This design was run with modified .lib files in place of the original ASAP7 PDK's. Gate delays, capacitances and power were changed (see the excerpt below), so these are not the results of the original ASAP7. The PDK's .lef, .gds and wire RC files are unchanged.

## config.mk

```make
export PLATFORM = asap7
export DESIGN_NAME = clock_divider_multi_flat
export DESIGN_NICKNAME = d
export VERILOG_FILES = /design/src/rtl/clock_divider_pkg.sv /design/src/rtl/clock_divider_multi_if.sv /design/src/rtl/clock_divider_ch.sv /design/src/rtl/clock_divider_multi.sv /design/src/flat_wrapper.sv
export SDC_FILE = /design/constraint.sdc
export NUM_CORES = 1
export LEC_CHECK = 0
export BUFFER_PORTS_ARGS = -buffer_cell BUFx4_ASAP7_75t_R
export CORE_MARGIN = 3
export CORE_UTILIZATION = 45
export CORNER = TC
export CTS_BUF_LIST = BUFx4_ASAP7_75t_R BUFx8_ASAP7_75t_R BUFx16f_ASAP7_75t_R
export DETAILED_ROUTE_END_ITERATION = 12
export GPL_ROUTABILITY_DRIVEN = 1
export PLACE_DENSITY_LB_ADDON = 0.05
export SLEW_MARGIN = 20
export SYNTH_ARGS = -nofsm -noshare
export SYNTH_HDL_FRONTEND = slang
export SYNTH_SLANG_ARGS = --single-unit
export TC_NLDM_LIB_FILES = /design/modified/asap7sc7p5t_AO_RVT_TT_nldm_211120.lib /design/modified/asap7sc7p5t_INVBUF_RVT_TT_nldm_220122.lib /design/modified/asap7sc7p5t_OA_RVT_TT_nldm_211120.lib /design/modified/asap7sc7p5t_SIMPLE_RVT_TT_nldm_211120.lib /design/modified/asap7sc7p5t_SEQ_RVT_TT_nldm_220123.lib
```

## constraint.sdc

```tcl
# times in ps, capacitances in fF
create_clock -name clk -period 310 [get_ports clk]
set_clock_uncertainty 5 [all_clocks]
set_input_delay 31 -clock clk [delete_from_list [all_inputs] [get_ports clk]]
set_output_delay 31 -clock clk [all_outputs]
set_load 0.5 [all_outputs]
```

## src/rtl/clock_divider_pkg.sv

```systemverilog
// Shared constants and helpers for the multi-channel clock divider.
package clock_divider_pkg;

    // Divisor every channel starts from after reset.
    localparam int DIV_DEFAULT = 4;

    // Divisors below this value disable a channel (clk_o and tick_o held low).
    localparam int DIS_THRESH = 2;

    // Number of high cycles in a period of length a (the odd cycle goes high).
    function automatic int unsigned ceil_half(input int unsigned a);
        return (a + 32'd1) / 32'd2;
    endfunction

endpackage

```

## src/rtl/clock_divider_multi_if.sv

```systemverilog
// Divisor-write handshake between a configuring master and the divider.
interface clock_divider_multi_if #(
    parameter int N_CH  = 4,
    parameter int WIDTH = 8
);
    localparam int CH_W = (N_CH > 1) ? $clog2(N_CH) : 1;

    logic             cfg_valid;
    logic             cfg_ready;
    logic [CH_W-1:0]  cfg_ch;
    logic [WIDTH-1:0] cfg_div;

    modport master (
        output cfg_valid,
        output cfg_ch,
        output cfg_div,
        input  cfg_ready
    );

    modport slave (
        input  cfg_valid,
        input  cfg_ch,
        input  cfg_div,
        output cfg_ready
    );

endinterface

```

## src/rtl/clock_divider_ch.sv

```systemverilog
// One divider channel: active/shadow divisor, period counter, registered clock and tick.
// A new divisor waits in the shadow register and only becomes active at a period
// boundary (wrap), on the next edge when the channel is disabled, or on sync.
module clock_divider_ch
    import clock_divider_pkg::*;
#(
    parameter int WIDTH       = 8,
    parameter int DEFAULT_DIV = DIV_DEFAULT
) (
    input  logic             clk,
    input  logic             rstn,
    input  logic             wr_en,
    input  logic [WIDTH-1:0] wr_div,
    input  logic             sync,
    output logic             clk_o,
    output logic             tick_o,
    output logic             pending
);

    logic [WIDTH-1:0] act;
    logic [WIDTH-1:0] shadow;
    logic [WIDTH-1:0] cnt;
    logic [WIDTH-1:0] cnt_next;
    logic [WIDTH-1:0] half;
    logic [WIDTH-1:0] next_act;
    logic             enabled;
    logic             wrap;
    logic             apply;

    // Period bookkeeping and the decision whether this edge is an apply point.
    always_comb begin
        enabled  = (act >= WIDTH'(DIS_THRESH));
        wrap     = enabled && (cnt == (act - WIDTH'(1)));
        apply    = sync || (pending && (wrap || !enabled));
        next_act = (apply && pending) ? shadow : act;
        cnt_next = wrap ? '0 : (cnt + WIDTH'(1));
        half     = WIDTH'(ceil_half(32'(act)));
    end

    // Channel state; outputs come straight from flops so they cannot glitch.
    always_ff @(posedge clk or negedge rstn) begin
        if (!rstn) begin
            act     <= WIDTH'(DEFAULT_DIV);
            shadow  <= WIDTH'(DEFAULT_DIV);
            pending <= 1'b0;
            cnt     <= '0;
            clk_o   <= 1'b0;
            tick_o  <= 1'b0;
        end else begin
            if (apply) begin
                // Restart at phase 0; the first cycle of an enabled period is high and ticks.
                act     <= next_act;
                pending <= 1'b0;
                cnt     <= '0;
                clk_o   <= (next_act >= WIDTH'(DIS_THRESH));
                tick_o  <= (next_act >= WIDTH'(DIS_THRESH));
            end else if (enabled) begin
                cnt    <= cnt_next;
                clk_o  <= (cnt_next < half);
                tick_o <= (cnt_next == '0);
            end else begin
                cnt    <= '0;
                clk_o  <= 1'b0;
                tick_o <= 1'b0;
            end
            // A write landing on an apply edge only loads the shadow; it waits for the next one.
            if (wr_en) begin
                shadow  <= wr_div;
                pending <= 1'b1;
            end
        end
    end

endmodule

```

## src/rtl/clock_divider_multi.sv

```systemverilog
// N_CH independent runtime-programmable clock dividers sharing one system clock.
// Writes to a channel are refused while that channel still holds an unapplied divisor;
// channel numbers beyond N_CH are accepted and dropped.
module clock_divider_multi
    import clock_divider_pkg::*;
#(
    parameter int N_CH        = 4,
    parameter int WIDTH       = 8,
    parameter int DEFAULT_DIV = DIV_DEFAULT
) (
    input  logic                  clk,
    input  logic                  rstn,
    clock_divider_multi_if.slave  cfg,
    input  logic                  sync_i,
    output logic [N_CH-1:0]       clk_o,
    output logic [N_CH-1:0]       tick_o,
    output logic [N_CH-1:0]       pending_o
);

    localparam int CH_W = (N_CH > 1) ? $clog2(N_CH) : 1;

    logic            ready;
    logic [N_CH-1:0] wr_en;

    // Channel decode: ready reflects the addressed channel, out-of-range reads as ready.
    always_comb begin
        ready = 1'b1;
        wr_en = '0;
        for (int i = 0; i < N_CH; i++) begin
            if (cfg.cfg_ch == CH_W'(i)) begin
                ready = !pending_o[i];
            end
        end
        for (int i = 0; i < N_CH; i++) begin
            wr_en[i] = cfg.cfg_valid && ready && (cfg.cfg_ch == CH_W'(i));
        end
    end

    assign cfg.cfg_ready = ready;

    for (genvar g = 0; g < N_CH; g++) begin : g_ch
        clock_divider_ch #(
            .WIDTH       (WIDTH),
            .DEFAULT_DIV (DEFAULT_DIV)
        ) u_ch (
            .clk     (clk),
            .rstn    (rstn),
            .wr_en   (wr_en[g]),
            .wr_div  (cfg.cfg_div),
            .sync    (sync_i),
            .clk_o   (clk_o[g]),
            .tick_o  (tick_o[g]),
            .pending (pending_o[g])
        );
    end

endmodule

```

## src/flat_wrapper.sv

```systemverilog
// flat-port wrapper written by rule: the top's interface ports become plain ports
module clock_divider_multi_flat import clock_divider_pkg::*;
#(
    parameter int N_CH        = 4,
    parameter int WIDTH       = 8,
    parameter int DEFAULT_DIV = DIV_DEFAULT
)
  (clk, rstn, sync_i, clk_o, tick_o, pending_o, cfg_cfg_valid, cfg_cfg_ch, cfg_cfg_div, cfg_cfg_ready);
  clock_divider_multi_if #(.N_CH(N_CH), .WIDTH(WIDTH)) cfg_i ();
  input  logic clk;
  input  logic rstn;
  input  logic sync_i;
  output logic [N_CH-1:0] clk_o;
  output logic [N_CH-1:0] tick_o;
  output logic [N_CH-1:0] pending_o;
  input wire logic [$bits(cfg_i.cfg_valid)-1:0] cfg_cfg_valid;
  input wire logic [$bits(cfg_i.cfg_ch)-1:0] cfg_cfg_ch;
  input wire logic [$bits(cfg_i.cfg_div)-1:0] cfg_cfg_div;
  output wire logic [$bits(cfg_i.cfg_ready)-1:0] cfg_cfg_ready;
  assign cfg_i.cfg_valid = cfg_cfg_valid;
  assign cfg_i.cfg_ch = cfg_cfg_ch;
  assign cfg_i.cfg_div = cfg_cfg_div;
  assign cfg_cfg_ready = cfg_i.cfg_ready;
  clock_divider_multi #(.N_CH(N_CH), .WIDTH(WIDTH), .DEFAULT_DIV(DEFAULT_DIV)) u_core (.clk(clk), .rstn(rstn), .cfg(cfg_i), .sync_i(sync_i), .clk_o(clk_o), .tick_o(tick_o), .pending_o(pending_o));
endmodule
```

## asap7_excerpts/config.mk

```make
# Excerpt of asap7/config.mk
# A value set with ?= is a default, which the design's own settings replace.
export DONT_USE_CELLS          = *x1p*_ASAP7* *xp*_ASAP7*
export DONT_USE_CELLS          += SDF* ICG*
export IO_PLACER_H             ?= M4
export IO_PLACER_V             ?= M5
export PLACE_DENSITY ?= 0.60
export MIN_ROUTING_LAYER       ?= M2
export MIN_CLK_ROUTING_LAYER   ?= M4
export MAX_ROUTING_LAYER       ?= M7
```

## asap7_excerpts/tech.lef

```lef
# Excerpt of asap7/lef/asap7_tech_1x_201209.lef
LAYER M1
  TYPE ROUTING ;
  DIRECTION VERTICAL ;
  PITCH 0.036 ;
  WIDTH 0.018 ;
END M1
LAYER M2
  TYPE ROUTING ;
  DIRECTION HORIZONTAL ;
  WIDTH 0.018 ;
  PITCH 0.045 0.036 ;
END M2
LAYER M3
  TYPE ROUTING ;
  DIRECTION VERTICAL ;
  PITCH 0.036 ;
  WIDTH 0.018 ;
END M3
LAYER M4
  TYPE ROUTING ;
  DIRECTION HORIZONTAL ;
  PITCH 0.048 ;
  WIDTH 0.024 ;
END M4
LAYER M5
  TYPE ROUTING ;
  DIRECTION VERTICAL ;
  PITCH 0.048 ;
  WIDTH 0.024 ;
END M5
LAYER M6
  TYPE ROUTING ;
  DIRECTION HORIZONTAL ;
  PITCH 0.064 ;
  WIDTH 0.032 ;
END M6
LAYER M7
  TYPE ROUTING ;
  DIRECTION VERTICAL ;
  PITCH 0.064 ;
  WIDTH 0.032 ;
  TYPE ROUTING ;
  DIRECTION VERTICAL ;
END M7
# Excerpt of asap7/lef/asap7sc7p5t_28_R_1x_220121a.lef
SITE asap7sc7p5t
  CLASS CORE ;
  SIZE 0.054 BY 0.270 ;
END asap7sc7p5t
```

## asap7_excerpts/setRC.tcl

```tcl
# Excerpt of asap7/setRC.tcl
# kohm/um and fF/um, for estimates until the routed wires are extracted.
set_layer_rc -layer M2 -resistance 4.62311E-02 -capacitance 1.84542E-01
set_layer_rc -layer M3 -resistance 3.63251E-02 -capacitance 1.53955E-01
set_layer_rc -layer M4 -resistance 2.03083E-02 -capacitance 1.89434E-01
set_layer_rc -layer M5 -resistance 1.93005E-02 -capacitance 1.71593E-01
set_layer_rc -layer M6 -resistance 1.18619E-02 -capacitance 1.76146E-01
set_layer_rc -layer M7 -resistance 1.25311E-02 -capacitance 1.47030E-01
set_wire_rc -signal -resistance 3.23151E-02 -capacitance 1.73323E-01
set_wire_rc -clock -resistance 5.13971E-02 -capacitance 1.44549E-01
```

## asap7_excerpts/modified/cells.lib

```liberty
/* modified .lib (not the original values) */
/* An excerpt, not the whole library; the values are the modified ones that the flow read. It holds,
   for a selection of cell families, the type with the most total area after synthesis of the first
   run. Some cells of the worst setup path after synthesis of the first run are included. Some of
   that path's arcs have their delay table, with only the index points near the path's slews and
   loads. Where several tables fit an arc's edges, the slowest sets its delay; tables that set no
   delay on this path are left out. The other tables are samples, cut to their first index points.
   Units and nominal conditions, the same in each file, are given once. Other cells, attributes and
   tables are omitted. */
/* /design/modified/asap7sc7p5t_AO_RVT_TT_nldm_211120.lib (modified) */
library (asap7sc7p5t_AO_RVT_TT_nldm_211120) {
  delay_model : table_lookup;
  capacitive_load_unit (1,ff);
  leakage_power_unit : "1pW";
  time_unit : "1ps";
  voltage_unit : "1V";
  nom_voltage : 0.7;
  lu_table_template (delay_template_7x7_x1) {
    variable_1 : input_net_transition;
    variable_2 : total_output_net_capacitance;
  }
  power_lut_template (power_template_7x7_x1) {
    variable_1 : input_transition_time;
    variable_2 : total_output_net_capacitance;
  }
  cell (AO21x1_ASAP7_75t_R) {
    area : 0.08748;
    leakage_power () {
      value : 65.5198;
    }
    pin (Y) {
      direction : output;
      function : "(A1 * A2) + (B)";
      max_capacitance : 46.08;
      timing () {
        related_pin : "B";
        timing_sense : positive_unate;
        timing_type : combinational;
        when : "(!A1 * A2)";
        cell_rise (delay_template_7x7_x1) {
          index_1 ("10, 20");
          index_2 ("0.72, 1.44, 2.88");
          values ( \
            "10.2396, 12.2795, 16.142", \
            "12.1988, 14.2448, 18.1152" \
          );
        }
      }
      internal_power () {
        related_pin : "B";
        when : "(!A1 * !A2)";
        rise_power (power_template_7x7_x1) {
          index_1 ("5, 10");
          index_2 ("0.72, 1.44");
          values ( \
            "0.113201, 0.117741", \
            "0.108541, 0.112825" \
          );
        }
      }
    }
    pin (A1) {
      direction : input;
      capacitance : 0.611627;
    }
    pin (A2) {
      direction : input;
      capacitance : 0.627022;
    }
    pin (B) {
      direction : input;
      capacitance : 0.627811;
    }
  }
}
/* /design/modified/asap7sc7p5t_INVBUF_RVT_TT_nldm_220122.lib (modified) */
library (asap7sc7p5t_INVBUF_RVT_TT_nldm_211120) {
  lu_table_template (delay_template_7x7_x1) {
    variable_1 : input_net_transition;
    variable_2 : total_output_net_capacitance;
  }
  cell (BUFx2_ASAP7_75t_R) {
    area : 0.0729;
    leakage_power () {
      value : 98.2267;
    }
    pin (Y) {
      direction : output;
      function : "A";
      max_capacitance : 92.16;
      timing () {
        related_pin : "A";
        timing_sense : positive_unate;
        timing_type : combinational;
        cell_rise (delay_template_7x7_x1) {
          index_1 ("5, 10, 20");
          index_2 ("1.44, 2.88");
          values ( \
            "11.9974, 14.3463", \
            "13.2567, 15.5563", \
            "15.5454, 17.8605" \
          );
        }
      }
    }
    pin (A) {
      direction : input;
      capacitance : 0.646478;
    }
  }
  cell (INVx1_ASAP7_75t_R) {
    area : 0.04374;
    leakage_power () {
      value : 36.3227;
    }
    pin (Y) {
      direction : output;
      function : "!A";
      max_capacitance : 46.08;
      timing () {
        related_pin : "A";
        timing_sense : negative_unate;
        timing_type : combinational;
        cell_rise (delay_template_7x7_x1) {
          index_1 ("5, 10");
          index_2 ("0.72, 1.44, 2.88");
          values ( \
            "4.62779, 6.59364, 10.4356", \
            "5.82857, 7.78265, 11.5996" \
          );
        }
      }
    }
    pin (A) {
      direction : input;
      capacitance : 0.582732;
    }
  }
}
/* /design/modified/asap7sc7p5t_OA_RVT_TT_nldm_211120.lib (modified) */
library (asap7sc7p5t_OA_RVT_TT_nldm_211120) {
  lu_table_template (delay_template_7x7_x1) {
    variable_1 : input_net_transition;
    variable_2 : total_output_net_capacitance;
  }
  cell (OAI21x1_ASAP7_75t_R) {
    area : 0.11664;
    leakage_power () {
      value : 65.84;
    }
    pin (Y) {
      direction : output;
      function : "(!A1 * !A2) + (!B)";
      max_capacitance : 46.08;
      timing () {
        related_pin : "A1";
        timing_sense : negative_unate;
        timing_type : combinational;
        cell_rise (delay_template_7x7_x1) {
          index_1 ("5, 10");
          index_2 ("0.72, 1.44");
          values ( \
            "6.71554, 8.56791", \
            "7.70159, 9.57255" \
          );
        }
      }
    }
    pin (A1) {
      direction : input;
      capacitance : 1.01228;
    }
    pin (A2) {
      direction : input;
      capacitance : 0.866772;
    }
    pin (B) {
      direction : input;
      capacitance : 1.13813;
    }
  }
}
/* /design/modified/asap7sc7p5t_SIMPLE_RVT_TT_nldm_211120.lib (modified) */
library (asap7sc7p5t_SIMPLE_RVT_TT_nldm_211120) {
  lu_table_template (delay_template_7x7_x1) {
    variable_1 : input_net_transition;
    variable_2 : total_output_net_capacitance;
  }
  power_lut_template (power_template_7x7_x1) {
    variable_1 : input_transition_time;
    variable_2 : total_output_net_capacitance;
  }
  cell (AND3x1_ASAP7_75t_R) {
    area : 0.08748;
    leakage_power () {
      value : 77.5852;
    }
    pin (Y) {
      direction : output;
      function : "(A * B * C)";
      max_capacitance : 46.08;
    }
    pin (A) {
      direction : input;
      capacitance : 0.737194;
    }
    pin (B) {
      direction : input;
      capacitance : 0.691269;
    }
    pin (C) {
      direction : input;
      capacitance : 0.690362;
    }
  }
  cell (AND5x1_ASAP7_75t_R) {
    area : 0.11664;
    pin (Y) {
      direction : output;
      function : "(A * B * C * D * E)";
      max_capacitance : 368.64;
      timing () {
        related_pin : "D";
        timing_sense : positive_unate;
        timing_type : combinational;
        cell_rise (delay_template_7x7_x1) {
          index_1 ("5, 10, 20");
          index_2 ("5.76, 11.52");
          values ( \
            "54.1295, 75.306", \
            "55.1166, 76.2941", \
            "56.7384, 77.9255" \
          );
        }
      }
    }
    pin (A) {
      direction : input;
      capacitance : 0.644317;
    }
    pin (B) {
      direction : input;
      capacitance : 0.584577;
    }
    pin (C) {
      direction : input;
      capacitance : 0.583417;
    }
    pin (D) {
      direction : input;
      capacitance : 0.585216;
    }
    pin (E) {
      direction : input;
      capacitance : 0.63128;
    }
  }
  cell (MAJx2_ASAP7_75t_R) {
    area : 0.13122;
    leakage_power () {
      value : 98.3205;
    }
    pin (Y) {
      direction : output;
      function : "(A * B) + (A * C) + (B * C)";
      max_capacitance : 92.16;
      timing () {
        related_pin : "A";
        timing_sense : positive_unate;
        timing_type : combinational;
        cell_rise (delay_template_7x7_x1) {
          index_1 ("5, 10, 20");
          index_2 ("1.44, 2.88");
          values ( \
            "13.302, 15.6624", \
            "14.2074, 16.5631", \
            "16.193, 18.5395" \
          );
        }
      }
    }
    pin (A) {
      direction : input;
      capacitance : 0.573713;
    }
    pin (B) {
      direction : input;
      capacitance : 1.0826;
    }
    pin (C) {
      direction : input;
      capacitance : 0.92065;
    }
  }
  cell (NAND2x1_ASAP7_75t_R) {
    area : 0.08748;
    leakage_power () {
      value : 45.6178;
    }
    pin (Y) {
      direction : output;
      function : "(!A) + (!B)";
      max_capacitance : 46.08;
      timing () {
        related_pin : "A";
        timing_sense : negative_unate;
        timing_type : combinational;
        cell_rise (delay_template_7x7_x1) {
          index_1 ("20, 40, 80");
          index_2 ("0.72, 1.44, 2.88");
          values ( \
            "16.3807, 19.5047, 25.5716", \
            "22.1848, 26.3331, 33.431", \
            "30.3588, 36.2414, 45.7102" \
          );
        }
      }
    }
    pin (A) {
      direction : input;
      capacitance : 1.22783;
    }
    pin (B) {
      direction : input;
      capacitance : 1.22801;
    }
  }
  cell (NOR2x1_ASAP7_75t_R) {
    area : 0.08748;
    leakage_power () {
      value : 50.0583;
    }
    pin (Y) {
      direction : output;
      function : "(!A * !B)";
      max_capacitance : 46.08;
      timing () {
        related_pin : "A";
        timing_sense : negative_unate;
        timing_type : combinational;
        cell_rise (delay_template_7x7_x1) {
          index_1 ("5, 10");
          index_2 ("0.72, 1.44");
          values ( \
            "5.41275, 7.04902", \
            "6.28966, 7.93885" \
          );
        }
      }
    }
    pin (A) {
      direction : input;
      capacitance : 1.23167;
    }
    pin (B) {
      direction : input;
      capacitance : 1.25113;
    }
  }
  cell (OR3x1_ASAP7_75t_R) {
    area : 0.08748;
    leakage_power () {
      value : 50.3811;
    }
    pin (Y) {
      direction : output;
      function : "(A) + (B) + (C)";
      max_capacitance : 46.08;
      timing () {
        related_pin : "A";
        timing_sense : positive_unate;
        timing_type : combinational;
        cell_rise (delay_template_7x7_x1) {
          index_1 ("5, 10, 20");
          index_2 ("0.72, 1.44, 2.88");
          values ( \
            "7.45063, 9.1644, 12.4212", \
            "8.38902, 10.0995, 13.3615", \
            "9.99902, 11.7137, 14.9792" \
          );
        }
      }
    }
    pin (A) {
      direction : input;
      capacitance : 0.763047;
    }
    pin (B) {
      direction : input;
      capacitance : 0.71345;
    }
    pin (C) {
      direction : input;
      capacitance : 0.713819;
    }
  }
  cell (TIEHIx1_ASAP7_75t_R) {
    area : 0.04374;
    leakage_power () {
      value : 0.499795;
    }
    pin (H) {
      direction : output;
      function : "1";
    }
  }
  cell (XNOR2x2_ASAP7_75t_R) {
    area : 0.16038;
    leakage_power () {
      value : 167.941;
    }
    pin (Y) {
      direction : output;
      function : "(A * B) + (!A * !B)";
      max_capacitance : 92.16;
      timing () {
        related_pin : "A";
        timing_sense : positive_unate;
        timing_type : combinational;
        when : "B";
        cell_rise (delay_template_7x7_x1) {
          index_1 ("5, 10");
          index_2 ("1.44, 2.88, 5.76");
          values ( \
            "14.7471, 17.2359, 21.5099", \
            "15.5247, 18.0131, 22.288" \
          );
        }
      }
      internal_power () {
        related_pin : "B";
        when : "!A";
        rise_power (power_template_7x7_x1) {
          index_1 ("5, 10, 20");
          index_2 ("1.44, 2.88, 5.76");
          values ( \
            "0.587629, 0.597035, 0.606277", \
            "0.582878, 0.591894, 0.600798", \
            "0.575882, 0.584898, 0.594308" \
          );
        }
      }
    }
    pin (A) {
      direction : input;
      capacitance : 0.855936;
    }
    pin (B) {
      direction : input;
      capacitance : 0.827506;
    }
  }
}
/* /design/modified/asap7sc7p5t_SEQ_RVT_TT_nldm_220123.lib (modified) */
library (asap7sc7p5t_SEQ_RVT_TT_nldm_220123) {
  lu_table_template (delay_template_7x7) {
    variable_1 : input_net_transition;
    variable_2 : total_output_net_capacitance;
  }
  power_lut_template (passive_power_template_7x1) {
    variable_1 : input_transition_time;
  }
  cell (DFFASRHQNx1_ASAP7_75t_R) {
    area : 0.37908;
    leakage_power () {
      value : 207.76;
    }
    pin (QN) {
      direction : output;
      function : "IQN";
      max_capacitance : 46.08;
      timing () {
        related_pin : "CLK";
        timing_sense : non_unate;
        timing_type : rising_edge;
        cell_fall (delay_template_7x7) {
          index_1 ("5, 10");
          index_2 ("1.44, 2.88, 5.76, 11.52");
          values ( \
            "42.4371, 49.0678, 58.8711, 74.6498", \
            "43.6963, 50.3301, 60.1334, 75.9156" \
          );
        }
      }
    }
    pin (CLK) {
      direction : input;
      capacitance : 0.416609;
      internal_power () {
        when : "(!D * !RESETN * !SETN * !QN)";
        rise_power (passive_power_template_7x1) {
          index_1 ("5, 10, 20");
          values ( \
            "0.280365, 0.277313, 0.272189" \
          );
        }
      }
    }
    pin (D) {
      direction : input;
      capacitance : 0.505511;
    }
    pin (RESETN) {
      direction : input;
      capacitance : 0.665811;
    }
    pin (SETN) {
      direction : input;
      capacitance : 0.971505;
    }
    ff (IQN,IQNN) {
      clear : "!SETN";
      clocked_on : "CLK";
      next_state : "!D";
      preset : "!RESETN";
    }
  }
}
```

(results with the modified .lib)
* Use of the excerpt's cells after synthesis of the first run
Cells by type:
- DFFASRHQNx1 | number 108, area 40.941 sq um
- XNOR2x2 | number 55, area 8.821 sq um
- AO21x1 | number 71, area 6.211 sq um
- AND3x1 | number 57, area 4.986 sq um
- NOR2x1 | number 51, area 4.461 sq um
- NAND2x1 | number 48, area 4.199 sq um
- OAI21x1 | number 29, area 3.383 sq um
- BUFx2 | number 45, area 3.280 sq um
- INVx1 | number 53, area 2.318 sq um
- OR3x1 | number 24, area 2.100 sq um
- MAJx2 | number 6, area 0.787 sq um
- AND5x1 | number 4, area 0.467 sq um
- TIEHIx1 | number 1, area 0.044 sq um
- other types (31) | number 286, area 33.432 sq um
- total | number 838, area 115.430 sq um

* Worst setup path after synthesis of the first run, arc by arc
OpenSTA, ideal clock, no wires.
Start of the path: kind register -> register, launch clock arrival 0.0 ps
Arc by arc:
- DFFASRHQNx1 | timing arc CLK->QN, edges rise->fall, slew at the input 0.0 ps, fanout 6, load capacitance 5.23 fF, cell delay 55.8 ps
- AND4x2 | timing arc C->Y, edges fall->fall, slew at the input 38.7 ps, fanout 5, load capacitance 5.88 fF, cell delay 34.0 ps
- NAND2x2 | timing arc A->Y, edges fall->rise, slew at the input 21.4 ps, fanout 4, load capacitance 2.85 fF, cell delay 19.8 ps
- AND2x2 | timing arc A->Y, edges rise->rise, slew at the input 22.4 ps, fanout 1, load capacitance 0.71 fF, cell delay 19.6 ps
- AND4x2 | timing arc D->Y, edges rise->rise, slew at the input 8.0 ps, fanout 6, load capacitance 5.04 fF, cell delay 42.2 ps
- NAND2x2 | timing arc A->Y, edges rise->fall, slew at the input 29.5 ps, fanout 7, load capacitance 6.64 fF, cell delay 21.5 ps
- NAND2x1 | timing arc A->Y, edges fall->rise, slew at the input 30.8 ps, fanout 1, load capacitance 0.59 fF, cell delay 18.8 ps
- AND5x1 | timing arc D->Y, edges rise->rise, slew at the input 18.3 ps, fanout 1, load capacitance 0.62 fF, cell delay 37.6 ps
- AO21x1 | timing arc B->Y, edges rise->rise, slew at the input 14.3 ps, fanout 1, load capacitance 0.63 fF, cell delay 10.8 ps
- AO21x1 | timing arc A2->Y, edges rise->rise, slew at the input 6.7 ps, fanout 1, load capacitance 0.51 fF, cell delay 10.8 ps
At the end point: data arrival time 271.0 ps, required time 291.6 ps, setup slack 20.6 ps

(results with the modified .lib)
==> run_results.csv, run 1 <==
group,metric,value,unit
status,status,"completed",
timing,finalSetupViolCount,0,
cts,insertion_delay,50,ps
timing,fin_crit_sh,97.2,%
placement,place_congestion,0.541,
critical_path,reg2reg_slack,9,ps
pwr,power.leakage,61.4,nW
yosys,ys_warn_count,1,
critical_path,critPathRequiredTime,340,ps
pwr,total_power,1.66,mW
detailed_routing,via_count,7951,
layout,stdcell_area,129,sq um
timing,rsz0062_at_grt,"no",
global_route,overflow,0,
critical_path,crit_fanout,6,
layout,area_delta_synth_final,11.4,%
die,row_count,58,
cts,clk_pin_slew,23,ps
cts,cts_sinks,108,
pwr,power_density,12900,nW/um^2
detailed_routing,drtIter0Drc,236,
layout,drive_gt1_share,31.9,%
yosys,syn-instance-count,838,
yosys,synth.area.top_cells,"DFFASRHQNx1 35%, XNOR2x2 7.6%, AO21x1 5.4%",
critical_path,cp.arrival,331,ps
global_route,globalRouteTotalUtil,5.70,%
detailed_routing,wirelength,2.31,mm
cts,htreeDepth,3,
die,core_area,250,sq um
detailed_routing,m4_length,152,um
timing,setup-tns-final,0,ps
timing,fmax,3320,MHz
yosys,yosys.area.top_type,"DFFASRHQNx1",
die,die_area,485,sq um
global_route,grt_max_degree,84,
critical_path,end_kind,"flop",
detailed_routing,ant_nets,0,
detailed_routing,maxUsedRoutingLayer,"M5",
timing,hold_viol,0,
placement,placed_area,125,sq um
critical_path,reg2reg_to,"u_core.g_ch[0].u_ch.clk_o",
yosys,yosys.area.top_type_share,35.5,%
detailed_routing,routed_via_density,7.22,
yosys,ys.flop_type,"DFFASRHQNx1",
timing,period_minus_slack,301,ps
die,die_y,22.0,um
critical_path,crit_end,"u_core.g_ch[0].u_ch.clk_o",
yosys,synth_area_per_cell,0.138,sq um
yosys,ys_seq_area_share,35.5,%
detailed_routing,wl_m3,1.18,mm
cts,cts_tree,"built",
flow_run,drv_cap,0,
yosys,async_reset_ff_share,100,%
detailed_routing,m2_length,956,um
cts,clock-root-buffer,"BUFx4",
yosys,ys_types,44,
critical_path,timing.rr.start,"u_core.g_ch[0].u_ch.act[3]",
global_route,grt_pass1_wl,3.72,mm
cts,cts_buffers,9,
yosys,netlist_area,115,sq um
detailed_routing,wl_per_cell,2.10,um
critical_path,startpoint_type,"flop",
timing,slew-limit-headroom,39.8,%
layout,n_antenna_cell,0,
die,start_util,46.1,%
placement,portBuffers,26,
critical_path,worstSetupStartpoint,"u_core.g_ch[0].u_ch.act[3]",
timing,tightestPinTransition,193,ps
min_path,hp-class,"input pin to async pin",
placement,hpwlAfterDp,1.76,mm
layout,fin_nets,994,
cts,clockBufferDepth,2,
critical_path,worst-setup-path-type,"flop to flop",
detailed_routing,drt_pass1_iterations,3,
die,die_w,22.0,um
pwr,vdd.ir_drop.worst,4.66,mV
die,ios,27,
layout,layout_common_cells,"108 x DFFASRHQNx1, 108 x TIEHIx1, 71 x AO21x1",
yosys,synth_seq_cells,108,
timing,drv_slew,0,
critical_path,reg2reg_depth,10,
global_route,first_global_vias,7434,
detailed_routing,drc_errors,0,
[area by class of cell]
class	instances	area, sq um
sequential	108	40.9
multi-input combinational	615	66.9
fill	1313	122
clock inverter	4	0.539
inverter	53	2.32
clock buffer	12	1.88
timing repair buffer	85	7.92
tie	108	4.72
tap	116	3.38
[sequential cells by signal, summed over array words and instances, names as in the netlist]
name and flops:
u_core.g_ch.u_ch.act 32, u_core.g_ch.u_ch.cnt 32, u_core.g_ch.u_ch.shadow 32, u_core.g_ch.u_ch.clk_o 4
u_core.g_ch.u_ch.pending 4, u_core.g_ch.u_ch.tick_o 4
[cell usage after synthesis (29+ instances only)]
cell	count
AND2x2	50
AND3x1	57
DFFASRHQNx1	108
INVx1	53
AOI21x1	39
XNOR2x2	55
AO21x1	71
OA21x2	32
OAI21x1	29
BUFx2	45
NAND2x1	48
NOR2x1	51
[per-stage QoR]
step,util (%),cells,setup slack (ps),hold WS (ps)
after floorplan,-,945,20.6,6.53
after global placement,50.1,1075,17.0,44.5
after detailed placement,50.1,1075,12.9,44.6
after CTS,51.4,1100,8.78,5.15
after global routing,51.4,1101,1.60,2.66
final,51.4,1101,8.83,1.46
[where the power goes]
group          switching, mW  internal [mW]  total (mW)
Clock                  0.147          0.129       0.276
Combinational          0.388          0.444       0.832
Sequential             0.103          0.454       0.557
Total                  0.637           1.03        1.66
[layer usage]
metal | vias to the layer above | global-route usage (%)
M7 | - | 0
M6 | 0 | 0
M5 | 0 | 0.807
M4 | 20 | 1.59
M3 | 269 | 11.9
M2 | 4595 | 13.2
M1 | 3067 | -
[critical path, cell delays in order, from the launching register on]
cell and delay [ps]:
DFFASRHQNx1 58, AND4x2 51, NAND2x2 18, AND2x2 22, AND4x2 25, NAND2x2 19, BUFx3 19, OR3x1 10
AND5x1 34, AO21x1 11, AO21x1 11
[kinds of logic (layout without fill, tap and decap cells)]
logic type / Yosys count / after routing / synth area share [%]
AOI/OAI and AO/OA: 221 / 221 / 21.2
xor gates and xnor gates: 79 / 79 / 11.0
adders and majority gates: 6 / 6 / 0.682
buffers and inverters: 114 / 154 / 6.52
DFF: 108 / 108 / 35.5
other: 1 / 108 / 0.0379
and+or+nand+nor: 309 / 309 / 25.0
[what timing repair did]
action,in CTS,in global routing
setup endpoints to repair,0,1
endpoints found under the hold margin,33,0
setup buffers,0,1
hold buffers,9,0
gates resized for setup,0,0
[worst min-delay path by stage]
stage	end	startpoint	slack [ps]	cells after the start
floorplan	u_core.g_ch[0].u_ch.act[2]	rstn	7	0
detailed placement	u_core.g_ch[1].u_ch.pending	u_core.g_ch[1].u_ch.pending	45	1
finish	u_core.g_ch[0].u_ch.cnt[1]	rstn	1	2
CTS	u_core.g_ch[1].u_ch.shadow[1]	cfg_cfg_div[1]	5	3
global route	u_core.g_ch[1].u_ch.shadow[3]	cfg_cfg_div[3]	3	3
global placement	u_core.g_ch[1].u_ch.pending	u_core.g_ch[1].u_ch.pending	44	1
No activity file was read; power rests on OpenSTA's default activity.
==> run 2, diff against run 1 <==
--- a/config.mk
+++ b/config.mk
@@ -16,5 +16,7 @@
 export SLEW_MARGIN = 20
 export SYNTH_ARGS = -nofsm -noshare
 export SYNTH_HDL_FRONTEND = slang
+export SYNTH_HIERARCHICAL = 1
+export SYNTH_MINIMUM_KEEP_SIZE = 0
 export SYNTH_SLANG_ARGS = --single-unit
 export TC_NLDM_LIB_FILES = /design/modified/asap7sc7p5t_AO_RVT_TT_nldm_211120.lib /design/modified/asap7sc7p5t_INVBUF_RVT_TT_nldm_220122.lib /design/modified/asap7sc7p5t_OA_RVT_TT_nldm_211120.lib /design/modified/asap7sc7p5t_SIMPLE_RVT_TT_nldm_211120.lib /design/modified/asap7sc7p5t_SEQ_RVT_TT_nldm_220123.lib
(results with the modified .lib)
==> run 2 against run 1 <==
The flow now finishes with violations (hold timing). Count of clock-buffer cells in the layout decreased by 3. Setup slack improved by 12 ps. Worst hold slack got worse by 3.5 ps. Largest cell class unchanged. Largest power group unchanged.
==> run_results.csv, run 2 <==
group,metric,value,unit
yosys,ys.flop_type,"DFFASRHQNx1",
critical_path,worst-setup-path-type,"flop to flop",
pwr,power.leakage,59.0,nW
yosys,syn-instance-count,818,
yosys,ys_seq_area_share,35.7,%
global_route,first_global_vias,7035,
global_route,grt_max_degree,90,
layout,layout_common_cells,"108 x DFFASRHQNx1, 108 x TIEHIx1, 73 x AO21x1",
critical_path,startpoint_type,"flop",
placement,hpwlAfterDp,1.68,mm
die,ios,27,
yosys,synth_most_common_cell,"DFFASRHQNx1",
min_path,hp-class,"input pin to async pin",
layout,multi_input_area,64.8,sq um
die,core_area,249,sq um
pwr,power_density,12400,nW/um^2
cts,clock-root-buffer,"BUFx4",
timing,hold_viol,1,
die,die_area,483,sq um
placement,portBuffers,26,
layout,stdcell_area,125,sq um
cts,htreeDepth,3,
cts,postCtsSetupBuffers,0,
timing,drv_slew,0,
timing,fin_ws,20.8,ps
flow_run,drv_cap,0,
timing,fmax,3460,MHz
yosys,yosys.area.top_type_share,35.7,%
timing,setup-tns-final,0,ps
yosys,synth_seq_cells,108,
cts,cts_buffers,9,
yosys,yosys.area.top_type,"DFFASRHQNx1",
timing,tightestPinTransition,262,ps
detailed_routing,wirelength,2.25,mm
critical_path,reg2reg_to,"u_core/g_ch[3].u_ch/act[0]",
critical_path,end_kind,"flop",
critical_path,worstSetupStartpoint,"u_core/g_ch[3].u_ch/act[5]",
yosys,synth_commonest_cells,"108 x DFFASRHQNx1, 73 x AO21x1, 61 x AND3x1",
cts,cts_tree,"built",
placement,placed_area,122,sq um
critical_path,reg2reg_depth,9,
cts,cts_sinks,108,
placement,place_congestion,0.560,
timing,rsz0062_at_grt,"no",
placement,pre_cts_ws,24.8,ps
layout,filler_cell_count,1318,
yosys,ys_warn_count,37,
status,status,"complete, but fails checks",
yosys,ys_types,38,
die,die_w,22.0,um
timing,slew-limit-headroom,18.2,%
global_route,globalRouteTotalUtil,5.57,%
critical_path,crit_fanout,27,
detailed_routing,drt_pass1_iterations,2,
timing,period_minus_slack,289,ps
detailed_routing,wl_per_cell,2.10,um
detailed_routing,via_count,7774,
layout,area_delta_synth_final,8.83,%
global_route,grt_pass1_wl,3.61,mm
layout,fin_nets,960,
critical_path,cp.arrival,319,ps
detailed_routing,ant_nets,0,
pwr,vdd.ir_drop.worst,3.75,mV
cts,clockBufferDepth,2,
layout,top_regs,"u_core/g_ch.u_ch/act x32, u_core/g_ch.u_ch/cnt x32, u_core/g_ch.u_ch/shadow x32",
yosys,netlist_area,115,sq um
status,violations,"hold timing",
timing,finalSetupViolCount,0,
layout,n_antenna_cell,0,
die,start_util,46.0,%
yosys,synth.area.top_cells,"DFFASRHQNx1 36%, XNOR2x2 6.7%, AOI21x1 5.7%",
critical_path,timing.rr.start,"u_core/g_ch[3].u_ch/act[5]",
timing,hold_slack,-1.99,ps
cts,clk_pin_slew,23,ps
detailed_routing,drtIter0Drc,154,
global_route,overflow,0,
timing,fin_crit_sh,93.3,%
yosys,async_reset_ff_share,100,%
critical_path,critPathRequiredTime,340,ps
die,row_count,58,
yosys,synth_area_per_cell,0.140,sq um
die,die_y,22.0,um
detailed_routing,routed_via_density,7.29,
cts,insertion_delay,48,ps
layout,drive_gt1_share,32.6,%
critical_path,reg2reg_slack,21,ps
detailed_routing,drc_errors,0,
layout,regArea,40.9,sq um
==> run 2: stage by stage <==
step | utilization (%) | power [mW] | hold WS, ps | cells
after global placement | 49.0 | 1.33 | 47.6 | 1041
after detailed placement | 49.0 | 1.33 | 49.0 | 1041
after floorplan | - | 1.27 | 6.53 | 922
final | 50.1 | 1.54 | -1.99 | 1067
after global routing | 50.1 | 1.60 | 3.41 | 1067
after CTS | 50.0 | 1.55 | 2.87 | 1065
==> run 2: critical path, stage by stage, from the launching register on <==
cell and delay [ps]:
DFFASRHQNx1 72, AND5x2 48, AND3x2 31, OR4x1 10
OR4x1 10, BUFx6f 17, AOI21x1 21, BUFx3 23
NAND2x1 12, OA21x2 15
==> run 2: layout make-up <==
cell class                 count  share of cell area [%]
tie                          108                    3.78
multi-input combinational    601                    51.9
tap                          116                    2.71
sequential                   108                    32.8
clock inverter                 7                   0.864
inverter                      45                    1.67
timing repair buffer          73                    5.58
clock buffer                   9                   0.736
==> run 2: kinds of logic after synthesis <==
family	synth area share (%)
xor+xnor	10.7
buf+inv	7.71
other cells	0.152
flops	35.7
compound gates	21.4
simple gates	24.4
==> run 2: report_power, final <==
| part | leakage [nW] | switching (mW) | internal [mW] |
|---|---|---|---|
| clock | 1.39 | 0.147 | 0.0712 |
| combinational | 44.3 | 0.339 | 0.407 |
| sequential | 13.2 | 0.129 | 0.452 |
==> run 2: worst max-delay path by stage <==
stage | endpoint | cells after the start
6_report | u_core/g_ch[3].u_ch/act[0] | 9
3_5_place_dp | u_core/g_ch[2].u_ch/clk_o | 9
3_3_place_gp | u_core/g_ch[2].u_ch/clk_o | 9
4_1_cts | u_core/g_ch[2].u_ch/clk_o | 9
5_1_grt | u_core/g_ch[0].u_ch/act[2] | 9
2_1_floorplan | u_core/g_ch[0].u_ch/tick_o | 10
==> run 2: what timing repair did <==
item,in CTS,in global routing
resized for setup,0,0
hold buffers,8,2
hold endpoints to repair,32,5
==> run 2: layer usage <==
| metal | vias up | wire [um] | track usage [%] |
|---|---|---|---|
| M2 | 4440 | 951 | 13.3 |
| M1 | 2982 | - | - |
| M3 | 333 | 1120 | 11.2 |
| M5 | 0 | 22 | 0.826 |
| M6 | 0 | 0 | 0 |
| M7 | - | 0 | 0 |
| M4 | 19 | 152 | 1.55 |
==> run 3, diff against run 2 <==
--- a/config.mk
+++ b/config.mk
@@ -6,13 +6,15 @@
 export NUM_CORES = 1
 export LEC_CHECK = 0
 export BUFFER_PORTS_ARGS = -buffer_cell BUFx4_ASAP7_75t_R
+export CELL_PAD_IN_SITES_DETAIL_PLACEMENT = 1
+export CELL_PAD_IN_SITES_GLOBAL_PLACEMENT = 1
 export CORE_MARGIN = 3
 export CORE_UTILIZATION = 45
 export CORNER = TC
 export CTS_BUF_LIST = BUFx4_ASAP7_75t_R BUFx8_ASAP7_75t_R BUFx16f_ASAP7_75t_R
 export DETAILED_ROUTE_END_ITERATION = 12
 export GPL_ROUTABILITY_DRIVEN = 1
-export PLACE_DENSITY_LB_ADDON = 0.05
+export PLACE_DENSITY_LB_ADDON = 0.1
 export SLEW_MARGIN = 20
 export SYNTH_ARGS = -nofsm -noshare
 export SYNTH_HDL_FRONTEND = slang
(results with the modified .lib)
==> run 3 against run 2 <==
The run now ends clean. Via count increased by 0.60%. Final cell count increased by 0.37%. Sequential share of layout area decreased by 0.26 points. Global-route usage increased by 0.35 points. Power increased by 4.8%. Maximum frequency decreased by 2.1%.
==> run_results.csv, run 3 (synthesized netlist as in run 2, its figures left out) <==
group,metric,value,unit
cts,clockBufferDepth,2,
pwr,power.leakage,60.1,nW
critical_path,cp.arrival,326,ps
pwr,total_power,1.62,mW
die,die_y,22.0,um
cts,clk_pin_slew,26,ps
timing,hold_viol,0,
die,start_util,46.0,%
global_route,first_global_vias,7561,
cts,cts_sinks,108,
flow_run,drv_cap,0,
layout,final_cells,1071,
detailed_routing,drt_pass1_iterations,4,
cts,cts-resized-gates,0,
die,core_area,249,sq um
detailed_routing,drc_errors,0,
global_route,globalRouteTotalUtil,5.92,%
pwr,power_density,12900,nW/um^2
detailed_routing,routed_via_density,7.30,
status,status,"completed",
timing,setup-tns-final,0,ps
detailed_routing,drtIter0Drc,152,
pwr,vdd.ir_drop.worst,4.12,mV
detailed_routing,via_count,7821,
critical_path,end_kind,"flop",
min_path,hp-class,"input pin to flop",
layout,n_antenna_cell,0,
cts,htreeDepth,3,
die,row_count,58,
detailed_routing,ant_nets,0,
layout,top_regs,"u_core/g_ch.u_ch/act x32, u_core/g_ch.u_ch/cnt x32, u_core/g_ch.u_ch/shadow x32",
detailed_routing,wl_per_cell,2.23,um
placement,hpwlAfterDp,1.82,mm
layout,fin_nets,964,
layout,layout_common_cells,"108 x DFFASRHQNx1, 108 x TIEHIx1, 73 x AO21x1",
timing,period_minus_slack,295,ps
detailed_routing,wirelength,2.39,mm
layout,area_delta_synth_final,9.69,%
die,die_w,22.0,um
timing,fin_crit_sh,95.3,%
die,ios,27,
placement,portBuffers,26,
timing,drv_slew,0,
timing,rsz0062_at_grt,"no",
global_route,grt_pass1_wl,3.82,mm
critical_path,critPathRequiredTime,340,ps
layout,drive_gt1_share,33.0,%
cts,ctsHoldBuffers,8,
cts,cts_tree,"built",
cts,postCtsSetupBuffers,0,
timing,finalSetupViolCount,0,
global_route,grt_max_degree,70,
timing,slew-limit-headroom,47.7,%
placement,dp.cells,1046,
timing,tightestPinTransition,167,ps
placement,place_congestion,0.561,
cts,clock-root-buffer,"BUFx4",
critical_path,startpoint_type,"flop",
critical_path,crit_fanout,17,
critical_path,worst-setup-path-type,"flop to flop",
cts,insertion_delay,50,ps
timing,fmax,3390,MHz
cts,cts_buffers,9,
global_route,overflow,0,
die,die_area,483,sq um
==> run 3: cell types whose count changed in the layout (fill, tap and decap cells not counted), sizes merged <==
cell	delta
INV	-4
BUF	+8
==> run 3: per-stage QoR <==
| step | utilization [%] | hold WS [ps] | setup slack [ps] | cell area [sq um] |
|---|---|---|---|---|
| 2_1_floorplan | - | 6.53 | 49.5 | 119 |
| 3_3_place_gp | 49.1 | 44.8 | 26.4 | 122 |
| 3_5_place_dp | 49.1 | 46.2 | 21.8 | 122 |
| 4_1_cts | 50.4 | 1.95 | 18.2 | 126 |
| 5_1_grt | 50.5 | 0.0432 | 8.31 | 126 |
| 6_report | 50.5 | 4.37 | 14.7 | 126 |
==> run 3: area by class of cell <==
class | count | area, sq um
Fill cell | 1663 | 124
Multi-Input combinational cell | 601 | 64.8
Sequential cell | 108 | 40.9
Timing Repair Buffer | 77 | 7.22
Tie cell | 108 | 4.72
Tap cell | 116 | 3.38
Inverter | 45 | 2.08
Clock buffer | 13 | 1.98
Clock inverter | 3 | 0.758
==> run 3: worst paths after layout <==
path                                            startpoint                       endpoint  slack (ps)  cells after the start
worst max-delay path            u_core/g_ch[1].u_ch/act[1]      u_core/g_ch[1].u_ch/clk_o          15                     10
worst min-delay path                        cfg_cfg_div[2]  u_core/g_ch[0].u_ch/shadow[2]           4                      3
worst max register to register  u_core/g_ch[1].u_ch/act[1]      u_core/g_ch[1].u_ch/clk_o          15                     10
worst min register to register  u_core/g_ch[1].u_ch/act[6]     u_core/g_ch[1].u_ch/act[6]          46                      1
max in group asynchronous                             rstn  u_core/g_ch[1].u_ch/shadow[2]         225                      2
min in group asynchronous                             rstn     u_core/g_ch[2].u_ch/act[1]          12                      2
==> run 3: critical path, stage by stage (launching register included) <==
cell and delay, ps:
DFFASRHQNx1 61, BUFx3 27, AND4x1 37, AOI21x1 9, OR4x1 22, OR4x1 33, BUFx6f 21, NAND2x1 17
OA31x2 19, OA211x2 17, OR3x2 9
==> run 3: layer usage <==
metal / wire length, um / track usage, % / up-vias / share of wire, %
M1: - / - / 2990 / -
M2: 948 / 12.9 / 4592 / 40
M3: 1270 / 12.9 / 216 / 53
M4: 148 / 1.78 / 23 / 6.2
M5: 26 / 0.891 / 0 / 1.1
M6: 0 / 0 / 0 / 0
M7: 0 / 0 / - / 0
==> run 3: where the power goes <==
| group | internal [mW] | leakage [nW] | switching (mW) |
|---|---|---|---|
| combinational | 0.408 | 44.6 | 0.344 |
| sequential | 0.452 | 13.2 | 0.127 |
| clock | 0.136 | 2.32 | 0.151 |
